## config.mk

```make
export PLATFORM = ihp-sg13g2
export DESIGN_NAME = pulpino_mailbox_apb
export DESIGN_NICKNAME = d
export VERILOG_FILES = /design/src/rtl/pulpino_mailbox_pkg.sv /design/src/rtl/mailbox_fifo.sv /design/src/rtl/pulpino_mailbox_apb.sv
export SDC_FILE = /design/constraint.sdc
export NUM_CORES = 1
export LEC_CHECK = 0
export ABC_AREA = 1
export ABC_CLOCK_PERIOD_IN_PS = 3690
export BUFFER_PORTS_ARGS = -buffer_cell sg13g2_buf_2
export CORE_AREA = 20 20 184 187
export DETAILED_ROUTE_END_ITERATION = 6
export DIE_AREA = 0 0 204 207
export GPL_ROUTABILITY_DRIVEN = 1
export PLACE_DENSITY = 0.87
export SETUP_SLACK_MARGIN = 0.5
export SLEW_MARGIN = 20
export SYNTH_ARGS = -nofsm -noshare
export SYNTH_HDL_FRONTEND = slang
export SYNTH_SLANG_ARGS = --single-unit
```

## constraint.sdc

```tcl
create_clock -name crypto_clk -period 3.69 [get_ports crypto_clk]
set_clock_uncertainty 0.2 [all_clocks]
set_input_delay 0.369 -clock crypto_clk [delete_from_list [all_inputs] [get_ports crypto_clk]]
set_output_delay 0.369 -clock crypto_clk [all_outputs]
set_load 0.01 [all_outputs]
```

## src/rtl/pulpino_mailbox_pkg.sv

```systemverilog
// Shared constants for the PULPino-side USB mailbox: APB register map,
// STATUS bit layout and the flag-word bit indices used by the toggle handshake.
package pulpino_mailbox_pkg;

    // Word index decoded from paddr[3:2]
    localparam logic [1:0] REG_RX_DATA = 2'd0;
    localparam logic [1:0] REG_TX_DATA = 2'd1;
    localparam logic [1:0] REG_STATUS  = 2'd2;
    localparam logic [1:0] REG_IRQ_EN  = 2'd3;

    localparam int ST_RX_EMPTY     = 0;
    localparam int ST_RX_FULL      = 1;
    localparam int ST_TX_BUSY      = 2;
    localparam int ST_RX_COUNT_LSB = 3;
    localparam int ST_RX_COUNT_MSB = 7;

    // Host -> PULPino flag bits
    localparam int FLAG_RX_REQ = 0;
    localparam int FLAG_TX_ACK = 1;
    // PULPino -> host flag bits
    localparam int FLAG_RX_ACK   = 0;
    localparam int FLAG_TX_VALID = 1;

    function automatic logic [31:0] pack_status(input logic       rx_empty,
                                                input logic       rx_full,
                                                input logic       tx_busy,
                                                input logic [4:0] rx_count);
        logic [31:0] s;
        s = '0;
        s[ST_RX_EMPTY] = rx_empty;
        s[ST_RX_FULL]  = rx_full;
        s[ST_TX_BUSY]  = tx_busy;
        s[ST_RX_COUNT_MSB:ST_RX_COUNT_LSB] = rx_count;
        return s;
    endfunction

endpackage

```

## src/rtl/mailbox_fifo.sv

```systemverilog
// Synchronous RX word FIFO for the mailbox; reset clears pointers and count,
// storage is left uninitialised.
module mailbox_fifo #(
    parameter int DATA_W = 32,
    parameter int DEPTH  = 4
) (
    input  logic                     clk,
    input  logic                     rst,
    input  logic                     push,
    input  logic [DATA_W-1:0]        wdata,
    input  logic                     pop,
    output logic [DATA_W-1:0]        rdata,
    output logic                     full,
    output logic                     empty,
    output logic [$clog2(DEPTH):0]   count
);
    localparam int AW = $clog2(DEPTH);
    localparam int CW = AW + 1;

    logic [DATA_W-1:0] mem [DEPTH];
    logic [AW-1:0]     wr_ptr;
    logic [AW-1:0]     rd_ptr;
    logic              do_push;
    logic              do_pop;

    assign do_push = push & ~full;
    assign do_pop  = pop & ~empty;

    // Pointers wrap naturally because DEPTH is a power of two
    always_ff @(posedge clk or posedge rst) begin
        if (rst) begin
            wr_ptr <= '0;
            rd_ptr <= '0;
            count  <= '0;
        end else begin
            if (do_push) wr_ptr <= wr_ptr + AW'(1);
            if (do_pop)  rd_ptr <= rd_ptr + AW'(1);
            case ({do_push, do_pop})
                2'b10:   count <= count + CW'(1);
                2'b01:   count <= count - CW'(1);
                default: ;
            endcase
        end
    end

    always_ff @(posedge clk) begin
        if (do_push) mem[wr_ptr] <= wdata;
    end

    assign rdata = mem[rd_ptr];
    assign full  = (count == CW'(DEPTH));
    assign empty = (count == '0);

endmodule

```

## src/rtl/pulpino_mailbox_apb.sv

```systemverilog
// PULPino-side APB slave of the USB<->PULPino mailbox with two-toggle handshakes.
// Optional feature: define MAILBOX_IRQ_EN to add the IRQ_EN register and irq_o flop.
module pulpino_mailbox_apb
    import pulpino_mailbox_pkg::*;
#(
    parameter int pRX_DEPTH = 4,
    parameter int pAPB_AW   = 12
) (
    input  logic               crypto_clk,
    input  logic               reset_i,
    input  logic [pAPB_AW-1:0] paddr,
    input  logic               psel,
    input  logic               penable,
    input  logic               pwrite,
    input  logic [31:0]        pwdata,
    output logic [31:0]        prdata,
    output logic               pready,
    output logic               pslverr,
    input  logic [31:0]        usb_to_pulpino_i,
    input  logic [31:0]        ext_to_pulpino_flags_i,
    output logic [31:0]        pulpino_to_usb_o,
    output logic [31:0]        pulpino_to_ext_flags_o,
    output logic               irq_o
);
    localparam int CW = $clog2(pRX_DEPTH) + 1;

    logic [1:0]    reg_sel;
    logic          rd_access;
    logic          wr_access;

    logic          rx_req_s1, rx_req_s2, rx_req_prev;
    logic          tx_ack_s1, tx_ack_s2, tx_ack_prev;
    logic          rx_req_edge;
    logic          tx_ack_edge;

    logic          rx_pending;
    logic          rx_ack;
    logic          tx_valid;
    logic          tx_busy;
    logic          tx_load;

    logic          fifo_push;
    logic          fifo_pop;
    logic [31:0]   fifo_rdata;
    logic          fifo_full;
    logic          fifo_empty;
    logic [CW-1:0] rx_count;
    logic          irq_en_rd;

    // Only paddr[3:2] and the two handshake flag bits are meaningful
    logic unused_bits;
    assign unused_bits = ^{paddr[pAPB_AW-1:4], paddr[1:0], ext_to_pulpino_flags_i[31:2]};

    assign pready    = 1'b1;
    assign reg_sel   = paddr[3:2];
    assign rd_access = psel & penable & ~pwrite;
    assign wr_access = psel & penable & pwrite;

    assign rx_req_edge = rx_req_s2 ^ rx_req_prev;
    assign tx_ack_edge = tx_ack_s2 ^ tx_ack_prev;

    assign fifo_push = rx_pending & ~fifo_full;
    assign fifo_pop  = rd_access & (reg_sel == REG_RX_DATA) & ~fifo_empty;
    assign tx_load   = wr_access & (reg_sel == REG_TX_DATA) & ~tx_busy;

    // Stage: host flag synchronizers and edge-detect history
    always_ff @(posedge crypto_clk or posedge reset_i) begin
        if (reset_i) begin
            rx_req_s1   <= 1'b0;
            rx_req_s2   <= 1'b0;
            rx_req_prev <= 1'b0;
            tx_ack_s1   <= 1'b0;
            tx_ack_s2   <= 1'b0;
            tx_ack_prev <= 1'b0;
        end else begin
            rx_req_s1   <= ext_to_pulpino_flags_i[FLAG_RX_REQ];
            rx_req_s2   <= rx_req_s1;
            rx_req_prev <= rx_req_s2;
            tx_ack_s1   <= ext_to_pulpino_flags_i[FLAG_TX_ACK];
            tx_ack_s2   <= tx_ack_s1;
            tx_ack_prev <= tx_ack_s2;
        end
    end

    // Stage: handshake state; an edge coinciding with the push of the
    // previous request is a host protocol violation and is dropped
    always_ff @(posedge crypto_clk or posedge reset_i) begin
        if (reset_i) begin
            rx_pending       <= 1'b0;
            rx_ack           <= 1'b0;
            tx_valid         <= 1'b0;
            tx_busy          <= 1'b0;
            pulpino_to_usb_o <= '0;
        end else begin
            if (fifo_push)        rx_pending <= 1'b0;
            else if (rx_req_edge) rx_pending <= 1'b1;

            if (fifo_push) rx_ack <= ~rx_ack;

            if (tx_load) begin
                pulpino_to_usb_o <= pwdata;
                tx_valid         <= ~tx_valid;
                tx_busy          <= 1'b1;
            end else if (tx_ack_edge) begin
                tx_busy <= 1'b0;
            end
        end
    end

    mailbox_fifo #(
        .DATA_W (32),
        .DEPTH  (pRX_DEPTH)
    ) u_rx_fifo (
        .clk   (crypto_clk),
        .rst   (reset_i),
        .push  (fifo_push),
        .wdata (usb_to_pulpino_i),
        .pop   (fifo_pop),
        .rdata (fifo_rdata),
        .full  (fifo_full),
        .empty (fifo_empty),
        .count (rx_count)
    );

`ifdef MAILBOX_IRQ_EN
    logic irq_en;
    logic irq_q;

    always_ff @(posedge crypto_clk or posedge reset_i) begin
        if (reset_i) begin
            irq_en <= 1'b0;
            irq_q  <= 1'b0;
        end else begin
            if (wr_access && (reg_sel == REG_IRQ_EN)) irq_en <= pwdata[0];
            irq_q <= irq_en & ~fifo_empty;
        end
    end

    assign irq_o     = irq_q;
    assign irq_en_rd = irq_en;
`else
    assign irq_o     = 1'b0;
    assign irq_en_rd = 1'b0;
`endif

    always_comb begin
        pulpino_to_ext_flags_o                = '0;
        pulpino_to_ext_flags_o[FLAG_RX_ACK]   = rx_ack;
        pulpino_to_ext_flags_o[FLAG_TX_VALID] = tx_valid;
    end

    // Read data is combinational; the RX pop lands on the closing clock edge
    always_comb begin
        prdata  = '0;
        pslverr = 1'b0;
        if (psel && !pwrite) begin
            case (reg_sel)
                REG_RX_DATA: prdata = fifo_empty ? 32'h0 : fifo_rdata;
                REG_STATUS:  prdata = pack_status(fifo_empty, fifo_full, tx_busy, 5'(rx_count));
                REG_IRQ_EN:  prdata = {31'b0, irq_en_rd};
                default:     prdata = '0;
            endcase
        end
        if (rd_access && (reg_sel == REG_RX_DATA) && fifo_empty) pslverr = 1'b1;
        if (wr_access && (reg_sel == REG_TX_DATA) && tx_busy)    pslverr = 1'b1;
    end

endmodule

```

==> impl_metrics.env, run 1 <==
export IMPL_track_usage_pct=10.1
export IMPL_cp_max_fo=8
export IMPL_max_freq_mhz=419
export IMPL_synth_flop_cell="dfrbpq_1"
export IMPL_antenna_found_initial=0
export IMPL_cts_sinks=177
export IMPL_end_kind="output pin"
export IMPL_cts_tree="built"
export IMPL_violations="negative hold slack, max-fanout violations"
export IMPL_crit_slowest_cell="nand3_1"
export IMPL_finalHoldViolCount=1
export IMPL_synth_seq_cells=177
export IMPL_hold_class="reg2reg"
export IMPL_slew_viol_final=0
export IMPL_synth_distinct_cells=25
export IMPL_drive_above_1_share_pct=18.5
export IMPL_fin_crit_sh_pct=64.7
export IMPL_die_x_um=204
export IMPL_layout_setup_ws_ns=1.30
export IMPL_route_vias_total=6953
export IMPL_p_sw_mw=1.99
export IMPL_status="complete, but fails checks"
export IMPL_numCtsBuffers=49
export IMPL_grt_max_degree=17
export IMPL_worst_path_buf_inv=3
export IMPL_ctsResizeCount=0
export IMPL_ioPinCount=212
export IMPL_rows=43
export IMPL_placed_cell_area_mm2=0.0172
export IMPL_antenna_cells=0
export IMPL_crit_chain="nor2_2 -> nand2_2 -> nand3_1 -> buf_1 -> buf_1 -> a21oi_1 -> buf_2"
export IMPL_syn_inst=885
export IMPL_worst_pin_slew_ns=0.452
export IMPL_dp_hpwl_mm=21.4
export IMPL_syn_area_mm2=0.0156
export IMPL_avgSynthCellArea_um2=17.6
export IMPL_hold_ws_ns=-0.00580
export IMPL_gp_congestion=0.553
export IMPL_seq_area_mm2=0.00867
export IMPL_seq_area_frac_synth_pct=55.6
export IMPL_critPathMostFrequentCell="buf_1"
export IMPL_grt_pass1_wl_mm=49.0
export IMPL_required_ns=3.12
export IMPL_synth_area_leaders="dfrbpq_1 56%, o21ai_1 10%, nand2_1 4.8%"
export IMPL_cts_buffer_depth=3
export IMPL_multiInputGateArea_mm2=0.00505
export IMPL_vdd_drop_max_mv=4.95
export IMPL_period_needed_ns=2.39
export IMPL_cap_viol_max_count=0
export IMPL_drtIter0Drc=439
export IMPL_coreArea_mm2=0.0266
export IMPL_grt_overflow_total=0
export IMPL_route_detailed_drc=0
export IMPL_p_leak_nw=610
export IMPL_synth_top_area_cell="dfrbpq_1"
export IMPL_fin_area_mm2=0.0194
export IMPL_final_nets=1371
export IMPL_powerDensity_mw_per_mm2=401
export IMPL_avgViaCountPerCell=5.47
export IMPL_ctsHtreeMaxLevel=5
export IMPL_p_sw_share_pct=25.6
export IMPL_pre_cts_slack_ns=1.48
export IMPL_critPathKind="reg2out"
export IMPL_drv_fanout=1
export IMPL_fillers=1108
export IMPL_fp_dieH_um=207
export IMPL_drtAntennaViolNets=0
export IMPL_wl_mm=32.2
export IMPL_synth_top_area_share_pct=55.6
export IMPL_slew_headroom_pct=82.0
export IMPL_setup_viol=0
export IMPL_area_growth_pct=24.1
export IMPL_yosys_top_cells_count="177 x dfrbpq_1, 176 x o21ai_1, 103 x nand2_1"
export IMPL_die_area_mm2=0.0422
export IMPL_clk_pin_slew_ns=0.03
export IMPL_yosysWarnings=1
export IMPL_cp_data_arrival_time_ns=1.82
export IMPL_first_pass_iters=4
export IMPL_rsz0062_at_grt="false"
export IMPL_root_buffer="buf_8"
export IMPL_p_seq_share_pct=52.4
export IMPL_clock_latency_ns=0.37
export IMPL_critPathTopFamily="simple AND/OR/NAND/NOR gates"
export IMPL_slowest_delay_ns=0.39
export IMPL_yosysMostFrequentCell="dfrbpq_1"
export IMPL_p_comb_share_pct=22.8
export IMPL_tap_cells=0
export IMPL_post_drt_wl_per_cell_um=25.3
export IMPL_worst_setup_path_start_kind="flip-flop"
export IMPL_grt_pass1_vias=7180
export IMPL_total_power_mw=7.76
export IMPL_initial_core_util_pct=58.7
export IMPL_p_int_mw=5.77
export IMPL_tns_ns=0
export IMPL_port_buffers=139
export IMPL_pwr_share_clk_pct=24.8
## cells by family after synthesis
logic type	count (synthesis)	share of synthesized area (%)
DFF	177	55.6
other	2	0.0930
and+or+nand+nor	248	13.7
muxes	33	3.84
buffers and inverters	175	12.0
xor gates and xnor gates	8	0.744
AOI/OAI and AO/OA	242	14.1
## path summary, 6_finish.rpt
path,from,to,slack [ns],depth (start not counted)
max,u_rx_fifo.count[0],prdata[21],1.30,7
min,rx_req_s1,rx_req_s2,-0.006,0
max reg2reg,u_rx_fifo.count[0],u_rx_fifo.mem[1][22],1.60,11
min reg2reg,rx_req_s1,rx_req_s2,-0.006,0
max in group asynchronous,reset_i,pulpino_to_usb_o[0],2.42,5
min in group asynchronous,reset_i,pulpino_to_usb_o[16],0.09,2
## cell usage in the layout (no fill, tap or decap), types with 39 or more instances in the layout
cell	count
nand2b_1	54
nand3_1	39
o21ai_1	176
tiehi	129
nand2_1	103
dfrbpq_1	177
nand2_2	43
a21oi_1	65
inv_1	95
buf_2	139
buf_1	82
## power groups by stage
| stage | clock (mW) | sequential, mW | combinational (mW) |
|---|---|---|---|
| 2_1_floorplan | 0 | 4.00 | 1.51 |
| 3_3_place_gp | 0 | 4.04 | 1.59 |
| 3_5_place_dp | 0 | 4.07 | 1.68 |
| 4_1_cts | 1.93 | 4.06 | 1.74 |
| 5_1_grt | 2.03 | 4.13 | 1.99 |
| 6_report | 1.93 | 4.07 | 1.77 |
## per-stage QoR
step	instances	util (%)
floorplan	1043	-
global placement	1172	64.7
detailed placement	1172	64.7
CTS	1271	72.8
global route	1271	72.8
finish	1271	72.8
## flip-flops by register name, indices dropped and copies added, names as in the netlist
name,count
u_rx_fifo.mem,128
pulpino_to_usb_o,32
u_rx_fifo.count,3
u_rx_fifo.rd_ptr,2
u_rx_fifo.wr_ptr,2
rx_ack,1
rx_pending,1
rx_req_prev,1
rx_req_s1,1
rx_req_s2,1
tx_ack_prev,1
tx_ack_s1,1
tx_ack_s2,1
tx_busy,1
tx_valid,1
## per-layer routing
metal,wire length [um],track usage (%),vias up,part of all wire [%]
Metal1,-,-,3603,-
Metal2,18100,27.5,3138,56
Metal3,12300,13.7,206,38
Metal4,1730,0.966,6,5.4
Metal5,51,0,-,0.16
## layout make-up
class                   instances  area share [%]
repair buffers                256            12.5
inverters                      83            2.38
clock inverters                15           0.422
flip-flops and latches        177            44.8
clock buffers                  49            7.77
multi-input cells             531            26.1
tie cells                     160            6.00
## repair_timing
action,in CTS,in global routing
hold buffers,35,0
setup buffers,0,0
hold endpoints to repair,35,0
(Power assumes the default switching activity.)
==> run 2: changes to the inputs <==
Settings changed: ABC_CLOCK_PERIOD_IN_PS 3690 to 2300, CORE_AREA 20 20 184 187 to 20 20 190 193, DIE_AREA 0 0 204 207 to 0 0 210 213, PLACE_DENSITY 0.87 to 0.82.
Clock period 3.69 ns to 2.3 ns, I/O delays scaled along.
==> run 2 against run 1 <==
Effect of this change:
- sequential share of layout area is 2.3 points lower
- sequential power is 60% higher
- setup slack got worse by 0.76 ns
- sequential cell count is the same
- largest cell class unchanged
- global-route usage shrank 0.59 points
- clock power increased by 61%
- the flow finishes with violations (max-fanout violations)
- wire length grew 0.47%
==> impl_metrics.env, run 2 (same netlist as run 1, synthesis figures left out) <==
export IMPL_status="complete, but fails checks"
export IMPL_violations="max-fanout violations"
export IMPL_rows=45
export IMPL_slew_viol_final=0
export IMPL_post_drt_wl_per_cell_um=24.3
export IMPL_worst_setup_path_start_kind="flip-flop"
export IMPL_cp_data_arrival_time_ns=1.33
export IMPL_top_register="u_rx_fifo.mem"
export IMPL_pwr_share_clk_pct=24.4
export IMPL_hold_ws_ns=0.0270
export IMPL_antenna_found_initial=0
export IMPL_fin_crit_sh_pct=76.6
export IMPL_largest_reg_flops=128
export IMPL_grt_overflow_total=0
export IMPL_hold_class="reg2reg"
export IMPL_die_x_um=210
export IMPL_finalHoldViolCount=0
export IMPL_coreArea_mm2=0.0288
export IMPL_pre_cts_slack_ns=0.475
export IMPL_grt_pass1_vias=7197
export IMPL_wl_mm=32.3
export IMPL_crit_chain="nor2_2 -> nand2_2 -> nand3_1 -> buf_2 -> buf_4 -> buf_1 -> a21oi_1 -> buf_2"
export IMPL_slew_headroom_pct=87.3
export IMPL_wl_metal2_mm=18.6
export IMPL_first_pass_iters=4
export IMPL_dp_cells=1176
export IMPL_grt_max_degree=17
export IMPL_wl_metal4_um=976
export IMPL_avgViaCountPerCell=5.43
export IMPL_tns_ns=0
export IMPL_cts_sinks=177
export IMPL_route_vias_total=7231
export IMPL_slowest_delay_ns=0.20
export IMPL_cts_buffer_depth=3
export IMPL_numCtsBuffers=49
export IMPL_required_ns=1.87
export IMPL_port_buffers=139
export IMPL_p_seq_share_pct=51.4
export IMPL_grt_pass1_wl_mm=49.2
export IMPL_p_sw_share_pct=25.4
export IMPL_tap_cells=0
export IMPL_clk_pin_slew_ns=0.03
export IMPL_track_usage_pct=9.48
export IMPL_cp_max_fo=5
export IMPL_ctsHtreeMaxLevel=5
export IMPL_powerDensity_mw_per_mm2=622
export IMPL_cts_tree="built"
export IMPL_critPathMostFrequentCell="buf_2"
export IMPL_gp_congestion=0.569
export IMPL_drv_fanout=1
export IMPL_area_growth_pct=30.8
export IMPL_p_comb_share_pct=24.2
export IMPL_root_buffer="buf_8"
export IMPL_vdd_drop_max_mv=6.76
export IMPL_final_cell_mix="176 x o21ai_1, 173 x dfrbpq_1, 154 x buf_2, 129 x tiehi, 103 x nand2_1"
export IMPL_antenna_cells=0
export IMPL_drive_above_1_share_pct=20.9
export IMPL_end_kind="output pin"
export IMPL_p_sw_mw=3.22
export IMPL_drtIter0Drc=347
export IMPL_fp_dieH_um=213
export IMPL_ioPinCount=212
export IMPL_drtAntennaViolNets=0
export IMPL_initial_core_util_pct=54.1
export IMPL_die_area_mm2=0.0447
export IMPL_setup_viol=0
export IMPL_reg_top3="u_rx_fifo.mem (128), pulpino_to_usb_o (32), u_rx_fifo.count (3)"
export IMPL_max_freq_mhz=568
export IMPL_cap_viol_max_count=0
export IMPL_crit_slowest_cell="dfrbpq_2"
export IMPL_highest_layer="Metal4"
export IMPL_worst_pin_slew_ns=0.317
export IMPL_clock_latency_ns=0.37
export IMPL_total_power_mw=12.7
export IMPL_layout_cells_non_filler=1331
export IMPL_final_nets=1431
export IMPL_layout_setup_ws_ns=0.538
export IMPL_p_leak_nw=704
export IMPL_period_needed_ns=1.76
export IMPL_p_int_mw=9.46
export IMPL_final_common_cell="o21ai_1"
export IMPL_route_detailed_drc=0
export IMPL_critPathKind="reg2out"
export IMPL_rsz0062_at_grt="true"
export IMPL_dp_hpwl_mm=21.4
export IMPL_wl_metal3_mm=12.8
[run 2: power by group through the flow]
stage	clock [mW]	sequential [mW]	combinational, mW
floorplan	0	6.41	2.42
global placement	0	6.50	2.61
detailed placement	0	6.54	2.72
CTS	3.11	6.51	2.89
global route	3.27	6.61	3.42
finish	3.10	6.52	3.07
[run 2: final cells by class]
class	instances	area [um^2]
flip-flops and latches	177	8680
fillers	1221	8420
multi-input cells	531	5070
repair buffers	316	3440
clock buffers	49	1500
tie cells	160	1160
inverters	83	472
clock inverters	15	81.6
[run 2: routing by layer]
layer	GRT usage, %	up-vias
Metal1	-	3724
Metal2	25.8	3350
Metal3	13.4	157
Metal4	0.191	0
Metal5	0	-
[run 2: final timing paths]
| check | from | end | slack [ns] | cells after the start |
|---|---|---|---|---|
| hold / removal | rx_req_s2 | rx_req_prev | 0.03 | 0 |
| setup reg to reg | u_rx_fifo.count[0] | u_rx_fifo.mem[2][19] | 0.69 | 8 |
| hold reg to reg | rx_req_s2 | rx_req_prev | 0.03 | 0 |
| setup / recovery | u_rx_fifo.count[0] | prdata[7] | 0.54 | 8 |
| min in group asynchronous | reset_i | rx_req_s1 | 0.43 | 3 |
| max in group asynchronous | reset_i | pulpino_to_usb_o[26] | 0.93 | 5 |
[run 2: worst max-delay path: cells and delay by family, from the launching register on]
| kind | cells | cell delay [ns] |
|---|---|---|
| DFF | 1 | 0.20 |
| buffers and inverters | 4 | 0.42 |
| and+or+nand+nor | 3 | 0.24 |
| AOI/OAI and AO/OA | 1 | 0.08 |
[run 2: stage by stage]
step	util (%)	cell area [um^2]
floorplan	-	16800
global placement	59.9	17300
detailed placement	59.9	17300
CTS	70.0	20200
global route	70.8	20400
finish	70.8	20400
[run 2: what timing repair did]
action                     4_1_cts  5_1_grt
cloned                           0        0
setup buffers                    6       10
hold endpoints to repair       171        0
hold buffers                    75        0
setup endpoints to repair       32       29
pin swaps                        1        4
gates resized for setup         24       31
==> run 3: changes to the inputs <==
Settings changed: ABC_CLOCK_PERIOD_IN_PS 2300 to 1450, CORE_AREA 20 20 190 193 to 20 20 200 203, DIE_AREA 0 0 210 213 to 0 0 220 223, PLACE_DENSITY 0.82 to 0.77.
Clock period 2.3 ns to 1.45 ns, I/O delays scaled along.
==> run 3 against run 2 <==
Effect of this change:
- the run ends with max-fanout violations, negative setup slack unresolved
- sequential cell count unchanged
- total power up 82%
- sequential power up 61%
- sequential share of layout area down 5.9 points
- combinational power up 150%
- wire length up 21%
- critical path depth unchanged
==> impl_metrics.env, run 3 (same netlist as run 1, synthesis figures left out) <==
export IMPL_layout_cells_non_filler=1385
export IMPL_coreArea_mm2=0.0319
export IMPL_tap_cells=0
export IMPL_largest_reg_flops=128
export IMPL_p_sw_mw=5.95
export IMPL_drv_fanout=1
export IMPL_rows=47
export IMPL_grt_overflow_total=0
export IMPL_cts_tree="built"
export IMPL_cp_max_fo=4
export IMPL_wl_mm=39.0
export IMPL_antenna_found_initial=1
export IMPL_root_buffer="buf_8"
export IMPL_max_freq_mhz=626
export IMPL_port_buffers=139
export IMPL_die_x_um=220
export IMPL_required_ns=1.11
export IMPL_grt_pass1_wl_mm=48.9
export IMPL_worst_setup_path_start_kind="flip-flop"
export IMPL_slew_headroom_pct=89.6
export IMPL_gp_congestion=0.555
export IMPL_initial_core_util_pct=48.9
export IMPL_dp_cells=1191
export IMPL_avgViaCountPerCell=5.51
export IMPL_cts_sinks=177
export IMPL_route_vias_total=7629
export IMPL_total_power_mw=23.1
export IMPL_top_register="u_rx_fifo.mem"
export IMPL_pre_cts_slack_ns=0.0709
export IMPL_violations="max-fanout violations, negative setup slack"
export IMPL_numCtsBuffers=49
export IMPL_final_nets=1485
export IMPL_p_leak_nw=781
export IMPL_fin_area_mm2=0.0238
export IMPL_route_detailed_drc=0
export IMPL_clock_latency_ns=0.38
export IMPL_area_growth_pct=52.6
export IMPL_reg_top3="u_rx_fifo.mem (128), pulpino_to_usb_o (32), u_rx_fifo.count (3)"
export IMPL_worst_pin_slew_ns=0.262
export IMPL_track_usage_pct=8.68
export IMPL_status="complete, but fails checks"
export IMPL_finish_utilization_pct=74.6
export IMPL_clk_pin_slew_ns=0.03
export IMPL_drtAntennaViolNets=0
export IMPL_pwr_share_clk_pct=21.6
export IMPL_slew_viol_final=0
export IMPL_critPathKind="reg2out"
export IMPL_p_comb_share_pct=32.9
export IMPL_first_pass_iters=5
export IMPL_grt_max_degree=17
export IMPL_drtIter0Drc=467
export IMPL_p_sw_share_pct=25.8
export IMPL_fin_crit_sh_pct=110
export IMPL_antenna_cells=0
export IMPL_ioPinCount=212
export IMPL_fp_dieH_um=223
export IMPL_die_area_mm2=0.0491
export IMPL_setup_viol=40
export IMPL_tns_ns=-3.67
export IMPL_p_int_mw=17.1
export IMPL_ctsHtreeMaxLevel=5
export IMPL_powerDensity_mw_per_mm2=970
export IMPL_placed_cell_area_mm2=0.0176
export IMPL_post_drt_wl_per_cell_um=28.1
export IMPL_cap_viol_max_count=0
export IMPL_end_kind="output pin"
export IMPL_hold_ws_ns=0.00294
export IMPL_p_seq_share_pct=45.5
export IMPL_vdd_drop_max_mv=21.1
export IMPL_cts_buffer_depth=3
export IMPL_layout_setup_ws_ns=-0.147
export IMPL_cp_data_arrival_time_ns=1.25
export IMPL_finalHoldViolCount=0
export IMPL_hold_class="reg2reg"
export IMPL_final_cell_mix="176 x o21ai_1, 143 x dfrbpq_1, 130 x buf_2, 129 x tiehi"
export IMPL_period_needed_ns=1.60
export IMPL_drive_above_1_share_pct=32.3
export IMPL_grt_pass1_vias=7220
export IMPL_rsz0062_at_grt="true"
export IMPL_final_common_cell="o21ai_1"
export IMPL_dp_hpwl_mm=22.1
[run 3: cell types whose count changed in the layout (fill, tap and decap cells not counted), sizes merged]
cell | previous run | this run
dlygate4sd3 | 75 | 68
buf | 290 | 350
dlygate4sd2 | 0 | 1
[run 3: path summary, 6_finish.rpt]
kind	from	endpoint	slack, ns	cells after the start
worst max-delay path	u_rx_fifo.count[2]	prdata[28]	-0.15	8
worst min-delay path	rx_req_s1	rx_req_s2	0.003	0
max in group asynchronous	reset_i	pulpino_to_usb_o[30]	0.49	5
worst min register to register	rx_req_s1	rx_req_s2	0.003	0
worst max register to register	u_rx_fifo.count[1]	u_rx_fifo.mem[0][0]	-0.04	11
min in group asynchronous	reset_i	pulpino_to_usb_o[20]	0.05	3
[run 3: routing by layer]
| metal | wire length (um) | up-vias | track usage, % |
|---|---|---|---|
| Metal5 | 0 | - | 0 |
| Metal1 | - | 3841 | - |
| Metal2 | 22800 | 3550 | 23.5 |
| Metal4 | 1970 | 0 | 0.0642 |
| Metal3 | 14200 | 238 | 12.5 |
[run 3: critical path, stage by stage, from the launching register on]
cell and delay [ns]:
dfrbpq_2 0.21, inv_4 0.04, nand2_2 0.04, nand3_1 0.11, buf_8 0.14, buf_16 0.09
buf_1 0.07, a21oi_2 0.07, buf_2 0.11
[run 3: layout make-up]
class	count	area, um^2
tie cells	160	1160
clock buffers	49	1500
multi-input cells	531	5330
fillers	1209	8090
inverters	83	508
flip-flops and latches	177	8730
repair buffers	370	6490
clock inverters	15	81.6
[run 3: power by group through the flow]
stage               logic [mW]  clock network (mW)  registers (mW)
finish                    7.59                4.99            10.5
detailed placement        4.56                   0            10.4
global route              8.19                5.24            10.7
global placement          4.41                   0            10.3
CTS                       5.37                4.95            10.3
floorplan                 4.26                   0            10.2
[run 3: repair_timing]
action	4_1_cts	5_1_grt
pin swaps	11	24
setup buffers	17	44
endpoints found under the hold margin	187	4
endpoints found under the setup margin	234	248
hold buffers	68	1
gates resized for setup	136	214
